`src/rtl/load_store_unit_if.sv`:
```
// Data-bus handshake between the load/store unit (master) and a variable-latency memory (slave).
// The request side is held stable while bus_req is high; bus_rdata is valid in the bus_ack cycle.
interface load_store_unit_if;
  logic        bus_req;
  logic        bus_we;
  logic [31:0] bus_addr;
  logic [3:0]  bus_be;
  logic [31:0] bus_wdata;
  logic        bus_ack;
  logic [31:0] bus_rdata;

  modport master (
    output bus_req,
    output bus_we,
    output bus_addr,
    output bus_be,
    output bus_wdata,
    input  bus_ack,
    input  bus_rdata
  );

  modport slave (
    input  bus_req,
    input  bus_we,
    input  bus_addr,
    input  bus_be,
    input  bus_wdata,
    output bus_ack,
    output bus_rdata
  );
endinterface

```
`src/rtl/load_store_unit.sv`:
```
// Memory-stage load/store unit: byte enables, lane-replicated store data, load extension.
// Latency 2 cycles plus one per wait state; stall holds the pipeline while an access is in flight.
module load_store_unit #(
  parameter int unsigned TIMEOUT_CYCLES = 255
) (
  input  logic                    clk,
  input  logic                    rst_n,
  input  logic                    mem_read,
  input  logic                    mem_write,
  input  logic [2:0]              funct3,
  input  logic [31:0]             addr,
  input  logic [31:0]             wdata,
  output logic                    stall,
  output logic [31:0]             dmem_out,
  output logic                    fault,
  load_store_unit_if.master       bus
);

  typedef enum logic [1:0] {
    IDLE = 2'd0,
    REQ  = 2'd1,
    DONE = 2'd2
  } state_e;

  localparam int unsigned CW = (TIMEOUT_CYCLES > 1) ? $clog2(TIMEOUT_CYCLES) : 1;
  localparam logic [CW-1:0] TO_LAST = CW'(TIMEOUT_CYCLES - 1);
  localparam bit TO_EN = (TIMEOUT_CYCLES != 0);

  state_e        state_q;
  logic          bus_req_q;
  logic          bus_we_q;
  logic [31:0]   bus_addr_q;
  logic [3:0]    bus_be_q;
  logic [31:0]   bus_wdata_q;
  logic [2:0]    f3_q;
  logic [1:0]    lo_q;
  logic [31:0]   dmem_q;
  logic          fault_q;
  logic [CW-1:0] cnt_q;

  logic          op_vld;
  logic          f3_ok;
  logic          aligned;
  logic          op_ok;
  logic          op_bad;
  logic [3:0]    be_d;
  logic [31:0]   wdata_d;

  // funct3[1:0] encodes the access size for both the signed and unsigned load forms.
  always_comb begin
    op_vld  = mem_read | mem_write;
    f3_ok   = 1'b0;
    aligned = 1'b1;
    be_d    = 4'b1111;
    wdata_d = wdata;

    if (mem_write) begin
      f3_ok = (funct3 == 3'b000) || (funct3 == 3'b001) || (funct3 == 3'b010);
    end else begin
      f3_ok = (funct3 == 3'b000) || (funct3 == 3'b001) || (funct3 == 3'b010) ||
              (funct3 == 3'b100) || (funct3 == 3'b101);
    end

    case (funct3[1:0])
      2'b00: begin
        be_d    = 4'b0001 << addr[1:0];
        wdata_d = {4{wdata[7:0]}};
      end
      2'b01: begin
        aligned = ~addr[0];
        be_d    = 4'b0011 << {addr[1], 1'b0};
        wdata_d = {2{wdata[15:0]}};
      end
      default: begin
        aligned = (addr[1:0] == 2'b00);
        be_d    = 4'b1111;
        wdata_d = wdata;
      end
    endcase

    op_ok  = op_vld && !(mem_read && mem_write) && f3_ok && aligned;
    op_bad = op_vld && !op_ok;
  end

  function automatic logic [31:0] extend_load(input logic [2:0]  f3,
                                              input logic [1:0]  lo,
                                              input logic [31:0] rd);
    logic [7:0]  b;
    logic [15:0] h;
    logic [31:0] r;
    b = rd[8*lo +: 8];
    h = lo[1] ? rd[31:16] : rd[15:0];
    case (f3)
      3'b000:  r = {{24{b[7]}}, b};
      3'b100:  r = {24'h0, b};
      3'b001:  r = {{16{h[15]}}, h};
      3'b101:  r = {16'h0, h};
      default: r = rd;
    endcase
    return r;
  endfunction

  always_ff @(posedge clk or negedge rst_n) begin
    if (!rst_n) begin
      state_q     <= IDLE;
      bus_req_q   <= 1'b0;
      bus_we_q    <= 1'b0;
      bus_addr_q  <= 32'h0;
      bus_be_q    <= 4'h0;
      bus_wdata_q <= 32'h0;
      f3_q        <= 3'b000;
      lo_q        <= 2'b00;
      dmem_q      <= 32'h0;
      fault_q     <= 1'b0;
      cnt_q       <= '0;
    end else begin
      fault_q <= 1'b0;
      case (state_q)
        IDLE: begin
          if (op_ok) begin
            state_q     <= REQ;
            bus_req_q   <= 1'b1;
            bus_we_q    <= mem_write;
            bus_addr_q  <= {addr[31:2], 2'b00};
            bus_be_q    <= be_d;
            bus_wdata_q <= wdata_d;
            f3_q        <= funct3;
            lo_q        <= addr[1:0];
            cnt_q       <= '0;
          end else if (op_bad) begin
            fault_q <= 1'b1;
          end
        end
        REQ: begin
          // An ack in the last allowed cycle wins over the timeout.
          if (bus.bus_ack) begin
            state_q   <= DONE;
            bus_req_q <= 1'b0;
            if (!bus_we_q) begin
              dmem_q <= extend_load(f3_q, lo_q, bus.bus_rdata);
            end
          end else if (TO_EN && (cnt_q == TO_LAST)) begin
            state_q   <= DONE;
            bus_req_q <= 1'b0;
            fault_q   <= 1'b1;
            if (!bus_we_q) begin
              dmem_q <= 32'h0;
            end
          end else begin
            cnt_q <= cnt_q + CW'(1);
          end
        end
        DONE: begin
          state_q <= IDLE;
        end
        default: begin
          state_q   <= IDLE;
          bus_req_q <= 1'b0;
        end
      endcase
    end
  end

  // Gated by rst_n so the pipeline is released the moment reset asserts, even with an op on the inputs.
  assign stall = rst_n & ((state_q == REQ) | ((state_q == IDLE) & op_ok));

  assign dmem_out      = dmem_q;
  assign fault         = fault_q;
  assign bus.bus_req   = bus_req_q;
  assign bus.bus_we    = bus_we_q;
  assign bus.bus_addr  = bus_addr_q;
  assign bus.bus_be    = bus_be_q;
  assign bus.bus_wdata = bus_wdata_q;

endmodule
```
`src/flat_wrapper.sv`:
```
// flat-port wrapper written by rule: the top's interface ports become plain ports
module load_store_unit_flat 
#(
  parameter int unsigned TIMEOUT_CYCLES = 255
)
  (clk, rst_n, mem_read, mem_write, funct3, addr, wdata, stall, dmem_out, fault, bus_bus_req, bus_bus_we, bus_bus_addr, bus_bus_be, bus_bus_wdata, bus_bus_ack, bus_bus_rdata);
  load_store_unit_if bus_i ();
  input  logic clk;
  input  logic rst_n;
  input  logic mem_read;
  input  logic mem_write;
  input  logic [2:0] funct3;
  input  logic [31:0] addr;
  input  logic [31:0] wdata;
  output logic stall;
  output logic [31:0] dmem_out;
  output logic fault;
  output wire logic [$bits(bus_i.bus_req)-1:0] bus_bus_req;
  output wire logic [$bits(bus_i.bus_we)-1:0] bus_bus_we;
  output wire logic [$bits(bus_i.bus_addr)-1:0] bus_bus_addr;
  output wire logic [$bits(bus_i.bus_be)-1:0] bus_bus_be;
  output wire logic [$bits(bus_i.bus_wdata)-1:0] bus_bus_wdata;
  input wire logic [$bits(bus_i.bus_ack)-1:0] bus_bus_ack;
  input wire logic [$bits(bus_i.bus_rdata)-1:0] bus_bus_rdata;
  assign bus_bus_req = bus_i.bus_req;
  assign bus_bus_we = bus_i.bus_we;
  assign bus_bus_addr = bus_i.bus_addr;
  assign bus_bus_be = bus_i.bus_be;
  assign bus_bus_wdata = bus_i.bus_wdata;
  assign bus_i.bus_ack = bus_bus_ack;
  assign bus_i.bus_rdata = bus_bus_rdata;
  load_store_unit #(.TIMEOUT_CYCLES(TIMEOUT_CYCLES)) u_core (.clk(clk), .rst_n(rst_n), .mem_read(mem_read), .mem_write(mem_write), .funct3(funct3), .addr(addr), .wdata(wdata), .stall(stall), .dmem_out(dmem_out), .fault(fault), .bus(bus_i));
endmodule
```
`config.mk`:
```
export PLATFORM = ihp-sg13g2
export DESIGN_NAME = load_store_unit_flat
export DESIGN_NICKNAME = d
export VERILOG_FILES = /design/src/rtl/load_store_unit_if.sv /design/src/rtl/load_store_unit.sv /design/src/flat_wrapper.sv
export SDC_FILE = /design/constraint.sdc
export NUM_CORES = 1
export LEC_CHECK = 0
export ABC_CLOCK_PERIOD_IN_PS = 1100
export BUFFER_PORTS_ARGS = -buffer_cell sg13g2_buf_2
export CELL_PAD_IN_SITES_DETAIL_PLACEMENT = 0
export CELL_PAD_IN_SITES_GLOBAL_PLACEMENT = 1
export CORE_MARGIN = 24
export CORE_UTILIZATION = 35
export CTS_CLUSTER_DIAMETER = 120
export CTS_CLUSTER_SIZE = 6
export DETAILED_ROUTE_END_ITERATION = 8
export GPL_TIMING_DRIVEN = 0
export PLACE_DENSITY = 0.8
export SLEW_MARGIN = 20
export SYNTH_ARGS = -nofsm -noshare
export SYNTH_HDL_FRONTEND = slang
export SYNTH_SLANG_ARGS = --single-unit
```
`constraint.sdc`:
```
create_clock -name clk -period 1.1 [get_ports clk]
set_input_delay 0.11 -clock clk [delete_from_list [all_inputs] [get_ports clk]]
set_output_delay 0.11 -clock clk [all_outputs]
set_load 0.02 [all_outputs]
```
==> results.sh, run 1 <==
export IMPL_status="finished, violations left"
export IMPL_violations="max-fanout violations, negative setup slack"
export IMPL_fin_crit_sh=1.18
export IMPL_num_tap_cells=0
export IMPL_placed_area_mm2=0.0126
export IMPL_dp_hpwl_um=23800
export IMPL_r2r_slack_ps=-200
export IMPL_yosysTopAreaCell="dfrbpq_1"
export IMPL_r2r_end="u_core.dmem_out[16]"
export IMPL_first_iter_violations=236
export IMPL_drcViolationCount=0
export IMPL_arrival_ps=1550
export IMPL_start_kind="register"
export IMPL_hold_path_cell_count=4
export IMPL_ys_top_cells_by_area="dfrbpq_1 (55%), mux2_1 (12%), a21oi_1 (5.6%)"
export IMPL_multi_input_area_mm2=0.00421
export IMPL_max_freq_mhz=769
export IMPL_ios=208
export IMPL_dp_slack_ps=-637
export IMPL_rows=44
export IMPL_synthesis_area_mm2=0.0103
export IMPL_grt_pass1_wl_um=46500
export IMPL_nets=1050
export IMPL_initial_core_util=0.361
export IMPL_synth_seq_cells=116
export IMPL_worstPathMaxFanout=8
export IMPL_powerDensity_mw_per_mm2=1180
export IMPL_vdd_ir_drop_worst_mv=19.4
export IMPL_power_uw=18900
export IMPL_wl_metal2_um=15700
export IMPL_die_area_mm2=0.0481
export IMPL_track_usage=0.0875
export IMPL_drive_gt1_frac=0.339
export IMPL_grt_ovfl_total=0
export IMPL_drtAntennaViolNets=0
export IMPL_max_stage_delay_ps=190
export IMPL_area_delta_synth_final_pct=55.3
export IMPL_wl_metal3_um=15500
export IMPL_die_width_um=219
export IMPL_clock_latency_ps=370
export IMPL_core_area_mm2=0.0285
export IMPL_place_gp_congestion=0.594
export IMPL_cts_tree="done"
export IMPL_cts_buffers_inserted=49
export IMPL_postSynthAreaPerCell_um2=18.8
export IMPL_p_leak_uw=0.934
export IMPL_synthCells=548
export IMPL_cts_path_max_buffers=3
export IMPL_instances_no_fill=956
export IMPL_cts_root_buffer="buf_8"
export IMPL_avgRoutedWirePerCell_um=33.2
export IMPL_post_route_cell_area_mm2=0.0160
export IMPL_wl_um=31700
export IMPL_min_to="u_core.dmem_out[19]"
export IMPL_slew_headroom=0.898
export IMPL_crit_chain="nand4_1 > nor4_2 > or2_1 > nand3b_1 > buf_4 > buf_8 > buf_16 > buf_16 > a21o_1"
export IMPL_critPathSlowestCell="dfrbpq_2"
export IMPL_min_path_type="in2reg"
export IMPL_fill_cells=1511
export IMPL_cp_common_cell="buf_16"
export IMPL_grt_start_max_net_pins=17
export IMPL_final_common_cell="buf_2"
export IMPL_mostFrequentLayoutCells="buf_2 (212), dfrbpq_1 (110), buf_1 (73), mux2_1 (69), dlygate4sd3_1 (63)"
export IMPL_worstReg2RegStart="u_core.cnt_q[2]"
export IMPL_numPortBuffers=205
export IMPL_drv_cap=0
export IMPL_path_class="reg2reg"
export IMPL_dp_cells=809
export IMPL_clk_pin_slew_ps=20
export IMPL_rsz0062_at_grt="yes"
export IMPL_num_antenna_cells=0
export IMPL_min_from="bus_bus_rdata[19]"
export IMPL_metal4_length_um=460
export IMPL_yosys_area_top_type_share=0.553
export IMPL_final_hold_viol_count=0
export IMPL_antenna_found_initial=0
export IMPL_worstPathRequired_ps=1350
export IMPL_yosysSeqAreaShare=0.553
export IMPL_endpoint_kind="register"
export IMPL_die_h_um=219
export IMPL_grt_pass1_vias=6050
export IMPL_cts_sinks=116
export IMPL_vias=5510
export IMPL_drv_fanout=1
export IMPL_ys_warn_count=1
export IMPL_fin_skew_ps=9.88
export IMPL_htreeDepth=5
export IMPL_reg2regPathDepth=9
export IMPL_ys_types=30
export IMPL_first_pass_iters=4
export IMPL_setup_ws_ps=-200
export IMPL_vias_per_cell=5.76
export IMPL_tightest_slew_ps=257
export IMPL_period_needed_ps=1300
export IMPL_regArea_mm2=0.00569
export IMPL_drv_slew=0
export IMPL_finalSetupViolations=30
## sequential cells by signal, indices dropped and copies added (netlist names)
register,flops
u_core.bus.bus_we,1
u_core.dmem_out,32
u_core.bus.bus_wdata,32
u_core.lo_q,2
u_core.cnt_q,8
u_core.bus.bus_addr,30
u_core.state_q,2
u_core.fault,1
u_core.f3_q,3
u_core.bus.bus_req,1
u_core.bus.bus_be,4
## worst max path at each step
stage | from | end | slack (ps) | cells after the start
5_1_grt | u_core.cnt_q[2] | u_core.dmem_out[16] | -320 | 9
4_1_cts | u_core.state_q[0] | stall | -280 | 7
3_3_place_gp | rst_n | u_core.dmem_out[2] | -730 | 1
3_5_place_dp | addr[0] | u_core.bus.bus_wdata[15] | -640 | 10
2_1_floorplan | u_core.cnt_q[2] | u_core.dmem_out[16] | -40 | 7
6_report | u_core.cnt_q[2] | u_core.dmem_out[16] | -200 | 9
## stage by stage
stage	hold WS, ps	setup TNS (ps)	utilization
2_1_floorplan	207	-381	-
6_report	18.2	-4060	0.560
5_1_grt	1.76	-7790	0.560
3_3_place_gp	272	-105350	0.427
3_5_place_dp	275	-50190	0.441
4_1_cts	2.19	-12300	0.553
## worst max-delay path: cells and delay by family (launching register included)
kind	cells	cell delay, ps
AO/OA/AOI/OAI	1	100
flip-flops	1	190
buffers and inverters	4	340
AND/OR/NAND/NOR	4	550
## Yosys cell counts
library cell  number
buf_8              1
nor4_1             2
or2_1              2
a22oi_1           17
nand3b_1           3
and2_1             1
mux2_1            69
nand2_1           57
buf_2              8
xnor2_1            1
nor3_1             6
mux4_1             2
inv_1             17
nand3_1            8
a21oi_1           63
nand2b_1          13
buf_4              2
dfrbpq_1         116
nor4_2             1
a21o_1            40
o21ai_1           35
buf_1             32
nor2_1            20
or3_1              2
nor2b_1           23
and3_1             1
or4_1              1
nand4_1            3
tielo              1
nor2b_2            1
## metal layers
layer	GRT usage	vias up	part of all wire
Metal1	-	2821	-
Metal2	0.200	2603	0.50
Metal3	0.153	84	0.49
Metal4	0.00192	2	0.014
Metal5	0	-	0.00079
## final cells by class
cell class | count | area share
plain buffers | 38 | 0.0323
clock buffers | 49 | 0.0942
clock inverters | 12 | 0.00409
inverters | 17 | 0.00579
multi-input cells | 371 | 0.264
flip-flops and latches | 116 | 0.357
tie cells | 2 | 0.000909
repair buffers | 351 | 0.242
## repair_timing
item	4_1_cts	5_1_grt
pin swaps	37	10
hold buffers	62	1
setup endpoints to repair	112	112
resized for setup	80	44
endpoints found under the hold margin	63	1
setup buffers	23	11
## logic make-up after synthesis
kind of cell,count (synthesis),share of synthesized area
AOI/OAI and AO/OA,155,0.154
buffers and inverters,60,0.0438
other,1,0.000706
DFF,116,0.553
muxes,71,0.129
xor gates and xnor gates,1,0.00141
and+or+nand+nor,144,0.119
## power breakdown
group          switching, µW  internal, µW
combinational           2390          2190
clock                   1740          4330
sequential               522          7710
total                   4650         14200
No activity file was read; power rests on OpenSTA's default activity.
==> inputs of run 2 (changes only) <==
CTS_BUF_LIST = sg13g2_buf_4 sg13g2_buf_8   (was not set)
==> run 2 against run 1 <==
  * The run still ends with max-fanout violations, negative setup slack unresolved
  * Non-clock buffer count fell by 28
  * Setup slack got worse by 21 ps
  * Routed wire length fell by 2.8%
  * Register-to-register slack got worse by 20 ps
  * Power fell by 6.5%
  * Via count fell by 3.6%
  * Clock-buffer cell count did not move
  * Critical endpoint is now stall
  * Largest power group unchanged
  * Highest routed layer is now Metal4
==> results.sh, run 2 (synthesized netlist as in run 1, its figures left out) <==
export IMPL_grt_pass1_wl_um=44900
export IMPL_drv_cap=0
export IMPL_instances_no_fill=928
export IMPL_wl_metal3_um=15300
export IMPL_powerDensity_mw_per_mm2=1140
export IMPL_num_antenna_cells=0
export IMPL_start_kind="register"
export IMPL_first_iter_violations=237
export IMPL_worstPathRequired_ps=990
export IMPL_violations="max-fanout violations, negative setup slack"
export IMPL_ios=208
export IMPL_core_area_mm2=0.0285
export IMPL_drv_slew=0
export IMPL_drive_gt1_frac=0.364
export IMPL_final_hold_viol_count=0
export IMPL_rows=44
export IMPL_vias_per_cell=5.72
export IMPL_clock_latency_ps=300
export IMPL_vdd_ir_drop_worst_mv=12.2
export IMPL_final_common_cell="buf_2"
export IMPL_setup_ws_ps=-220
export IMPL_initial_core_util=0.361
export IMPL_drcViolationCount=0
export IMPL_first_pass_iters=5
export IMPL_vias=5309
export IMPL_slew_headroom=0.897
export IMPL_comb_power_share=0.261
export IMPL_cts_buffers_inserted=49
export IMPL_grt_start_max_net_pins=17
export IMPL_die_h_um=219
export IMPL_wl_um=30900
export IMPL_dp_slack_ps=-637
export IMPL_p_leak_uw=0.945
export IMPL_clkPwrFrac=0.273
export IMPL_track_usage=0.0846
export IMPL_drtAntennaViolNets=0
export IMPL_internal_power_uw=13200
export IMPL_arrival_ps=1210
export IMPL_pwr_share_seq=0.466
export IMPL_antenna_found_initial=0
export IMPL_grt_ovfl_total=0
export IMPL_worstPathMaxFanout=5
export IMPL_endpoint_kind="output pin"
export IMPL_rsz0062_at_grt="yes"
export IMPL_area_delta_synth_final_pct=51.0
export IMPL_num_tap_cells=0
export IMPL_metal4_length_um=449
export IMPL_power_switching_uw=4440
export IMPL_clk_pin_slew_ps=20
export IMPL_status="finished, violations left"
export IMPL_min_path_type="in2reg"
export IMPL_drv_fanout=1
export IMPL_die_area_mm2=0.0481
export IMPL_dp_hpwl_um=23800
export IMPL_finalSetupViolations=80
export IMPL_hold_path_cell_count=2
export IMPL_cts_sinks=116
export IMPL_period_needed_ps=1320
export IMPL_nets=1022
export IMPL_cts_path_max_buffers=3
export IMPL_mostFrequentLayoutCells="buf_2 (221), dfrbpq_1 (110), buf_1 (69), mux2_1 (69), buf_8 (64)"
export IMPL_wl_metal2_um=15100
export IMPL_reg2regPathDepth=9
export IMPL_tightest_slew_ps=259
export IMPL_power_switching_share=0.251
export IMPL_numPortBuffers=205
export IMPL_dp_cells=809
export IMPL_cts_tree="done"
export IMPL_path_class="reg2out"
export IMPL_die_width_um=219
export IMPL_grt_pass1_vias=5874
export IMPL_place_gp_congestion=0.594
export IMPL_avgRoutedWirePerCell_um=33.2
export IMPL_cts_root_buffer="buf_8"
export IMPL_fin_crit_sh=1.20
export IMPL_fin_skew_ps=6.54
export IMPL_htreeDepth=5
export IMPL_max_freq_mhz=757
[run 2: cell types whose count changed in the layout (fill, tap and decap cells not counted), sizes merged]
cell         before  now
dlygate4sd3      63   29
buf             375  381
[run 2: cell type report]
class                   instances  area (µm²)
clock inverters                12        65.3
tie cells                       2        14.5
fillers                      1574       13000
plain buffers                  39         657
flip-flops and latches        116        5690
repair buffers                322        3620
clock buffers                  49        1160
inverters                      17        92.5
multi-input cells             371        4220
[run 2: worst paths after layout]
check,startpoint,end,slack [ps]
min reg2reg,u_core.bus.bus_be[3],u_core.bus.bus_be[3],280
min,addr[20],u_core.bus.bus_addr[20],20
min in group asynchronous,rst_n,u_core.f3_q[1],150
max in group asynchronous,rst_n,u_core.bus.bus_wdata[7],210
max reg2reg,u_core.cnt_q[5],u_core.dmem_out[16],-220
max,u_core.state_q[0],stall,-220
[run 2: repair_timing]
action                                 CTS  global route
gates resized for setup                 72            75
pin swaps                               27            23
endpoints found under the hold margin   29             0
setup endpoints to repair              113           101
hold buffers                            29             0
setup buffers                           17            18
[run 2: power groups by stage]
stage | clock network (µW) | registers, µW | logic, µW
after floorplan | 0 | 8900 | 1510
after global routing | 5100 | 8360 | 4960
final | 4810 | 8230 | 4610
after global placement | 0 | 8230 | 3980
after CTS | 4870 | 8230 | 4400
after detailed placement | 0 | 8240 | 4130
[run 2: worst max-delay path, cell delays in order, from the launching register on]
cell and delay (ps):
dfrbpq_2 190, or4_1 240, buf_8 100, buf_16 70, buf_16 70, buf_16 70, a21oi_2 70, buf_8 100
[run 2: metrics by stage]
stage               hold WS (ps)  utilization  instance area [µm²]  power, µW  TNS (ps)
detailed placement           275        0.441                12600      12400    -50190
global route               0.928        0.545                15500      18400    -13490
floorplan                    207            -                10300      10400      -381
finish                      22.4        0.545                15500      17700     -6850
CTS                         2.52        0.518                14800      17500     -6260
global placement             272        0.427                12200      12200   -105350
[run 2: routing by layer]
layer / GRT usage / part of all wire
Metal2: 0.189 / 0.49
Metal4: 0 / 0.015
Metal3: 0.152 / 0.50
Metal5: 0 / 0
==> inputs of run 3 (changes only) <==
MAX_ROUTING_LAYER = Metal4   (was not set)
==> run 3 against run 2 <==
  * The flow still finishes with violations (max-fanout violations, negative setup slack)
  * Via count up 0.92%
  * First-iteration DRC count down 12%
  * Clock power about the same
  * Sequential power about the same
  * Sequential share of layout area up 0.20 points
  * Critical endpoint is now u_core.dmem_out[16]
  * Critical path type is now reg2reg
  * Fmax down 0.27%
  * Utilization down 0.29 points
==> results.sh, run 3 (synthesized netlist as in run 1, its figures left out) <==
export IMPL_grt_ovfl_total=0
export IMPL_finalSetupViolations=36
export IMPL_dp_cells=809
export IMPL_vias_per_cell=5.79
export IMPL_r2r_slack_ps=-220
export IMPL_drtAntennaViolNets=0
export IMPL_status="finished, violations left"
export IMPL_violations="max-fanout violations, negative setup slack"
export IMPL_drv_fanout=1
export IMPL_num_antenna_cells=0
export IMPL_path_class="reg2reg"
export IMPL_tightest_slew_ps=252
export IMPL_cp_buffers_inverters=4
export IMPL_wl_metal3_um=15400
export IMPL_cts_path_max_buffers=3
export IMPL_max_stage_delay_ps=180
export IMPL_start_kind="register"
export IMPL_wl_metal2_um=14900
export IMPL_die_h_um=219
export IMPL_cts_buffers_inserted=49
export IMPL_place_gp_congestion=0.745
export IMPL_metal4_length_um=365
export IMPL_htreeDepth=5
export IMPL_crit_family="simple AND/OR/NAND/NOR gates"
export IMPL_final_hold_viol_count=0
export IMPL_numPortBuffers=205
export IMPL_drv_cap=0
export IMPL_dp_hpwl_um=23800
export IMPL_rsz0062_at_grt="yes"
export IMPL_grt_pass1_wl_um=45100
export IMPL_die_area_mm2=0.0481
export IMPL_clock_latency_ps=300
export IMPL_power_switching_uw=4430
export IMPL_core_area_mm2=0.0285
export IMPL_max_freq_mhz=755
export IMPL_cts_tree="done"
export IMPL_setup_ws_ps=-224
export IMPL_drcViolationCount=0
export IMPL_vias=5358
export IMPL_instances_no_fill=926
export IMPL_grt_pass1_vias=5883
export IMPL_crit_chain="nand4_1 > nor4_2 > or2_1 > nand3b_1 > buf_4 > buf_8 > buf_16 > buf_16 > a21o_1"
export IMPL_antenna_found_initial=0
export IMPL_ios=208
export IMPL_power_uw=17600
export IMPL_worstPathRequired_ps=1290
export IMPL_power_switching_share=0.251
export IMPL_wl_um=30700
export IMPL_vdd_ir_drop_worst_mv=11.9
export IMPL_drive_gt1_frac=0.356
export IMPL_mostFrequentLayoutCells="buf_2 (219), dfrbpq_1 (110), buf_1 (70), mux2_1 (69), buf_8 (63)"
export IMPL_num_tap_cells=0
export IMPL_clk_pin_slew_ps=20
export IMPL_track_usage=0.117
export IMPL_comb_power_share=0.261
export IMPL_internal_power_uw=13200
export IMPL_p_leak_uw=0.948
export IMPL_grt_start_max_net_pins=17
export IMPL_slew_headroom=0.899
export IMPL_cp_common_cell="buf_16"
export IMPL_rows=44
export IMPL_timing_hold_ws_ps=22.7
export IMPL_nets=1020
export IMPL_final_common_cell="buf_2"
export IMPL_die_width_um=219
export IMPL_arrival_ps=1510
export IMPL_first_pass_iters=4
export IMPL_period_needed_ps=1320
export IMPL_initial_core_util=0.361
export IMPL_pwr_share_seq=0.466
export IMPL_min_path_type="in2reg"
export IMPL_area_delta_synth_final_pct=50.2
export IMPL_fin_skew_ps=7.05
export IMPL_endpoint_kind="register"
export IMPL_worstPathMaxFanout=8
export IMPL_cts_root_buffer="buf_8"
export IMPL_first_iter_violations=208
export IMPL_fin_crit_sh=1.20
export IMPL_avgRoutedWirePerCell_um=33.2
export IMPL_clkPwrFrac=0.273
export IMPL_critPathSlowestCell="dfrbpq_1"
export IMPL_dp_slack_ps=-637
export IMPL_cts_sinks=116
export IMPL_setup_tns_ps=-5440
export IMPL_drv_slew=0
export IMPL_powerDensity_mw_per_mm2=1140
## run 3: changes by cell type in the layout (fill, tap and decap cells not counted)
cell	change
buf_2	-2
buf_16	-1
nand2_1	+5
buf_1	+1
buf_8	-1
buf_4	+1
nand2_2	-5
## run 3: worst paths after layout
kind                       cells past startpoint                       to            startpoint
max in group asynchronous                      5  u_core.bus.bus_wdata[7]                 rst_n
min                                            2  u_core.bus.bus_addr[20]              addr[20]
min in group asynchronous                      2           u_core.f3_q[1]                 rst_n
min reg2reg                                    2     u_core.bus.bus_be[3]  u_core.bus.bus_be[3]
max                                            9      u_core.dmem_out[16]       u_core.cnt_q[5]
max reg2reg                                    9      u_core.dmem_out[16]       u_core.cnt_q[5]
## run 3: repair_timing
action,CTS,global route
resized for setup,72,65
hold buffers,29,0
setup endpoints to repair,113,101
pin swaps,27,17
setup buffers,17,16
endpoints found under the hold margin,29,0
## run 3: metal layers
metal / share of wire / global-route usage
Metal5: 0 / -
Metal4: 0.012 / 0
Metal3: 0.50 / 0.152
Metal2: 0.49 / 0.190
## run 3: power groups by stage
stage | Clock [µW] | Sequential (µW) | Combinational [µW]
2_1_floorplan | 0 | 8900 | 1510
3_3_place_gp | 0 | 8230 | 3980
3_5_place_dp | 0 | 8240 | 4130
4_1_cts | 4870 | 8230 | 4400
5_1_grt | 5110 | 8350 | 4940
6_report | 4820 | 8220 | 4600
## run 3: per-stage QoR
| stage | cell area (µm²) | utilization |
|---|---|---|
| 3_3_place_gp | 12200 | 0.427 |
| 4_1_cts | 14800 | 0.518 |
| 5_1_grt | 15400 | 0.542 |
| 6_report | 15400 | 0.542 |
| 3_5_place_dp | 12600 | 0.441 |
| 2_1_floorplan | 10300 | - |
## run 3: cell type report
class                   instances  area, µm²
fillers                      1575      13100
flip-flops and latches        116       5690
multi-input cells             371       4210
repair buffers                320       3560
clock buffers                  49       1160
plain buffers                  39        657
inverters                      17       92.5
clock inverters                12       65.3
tie cells                       2       14.5
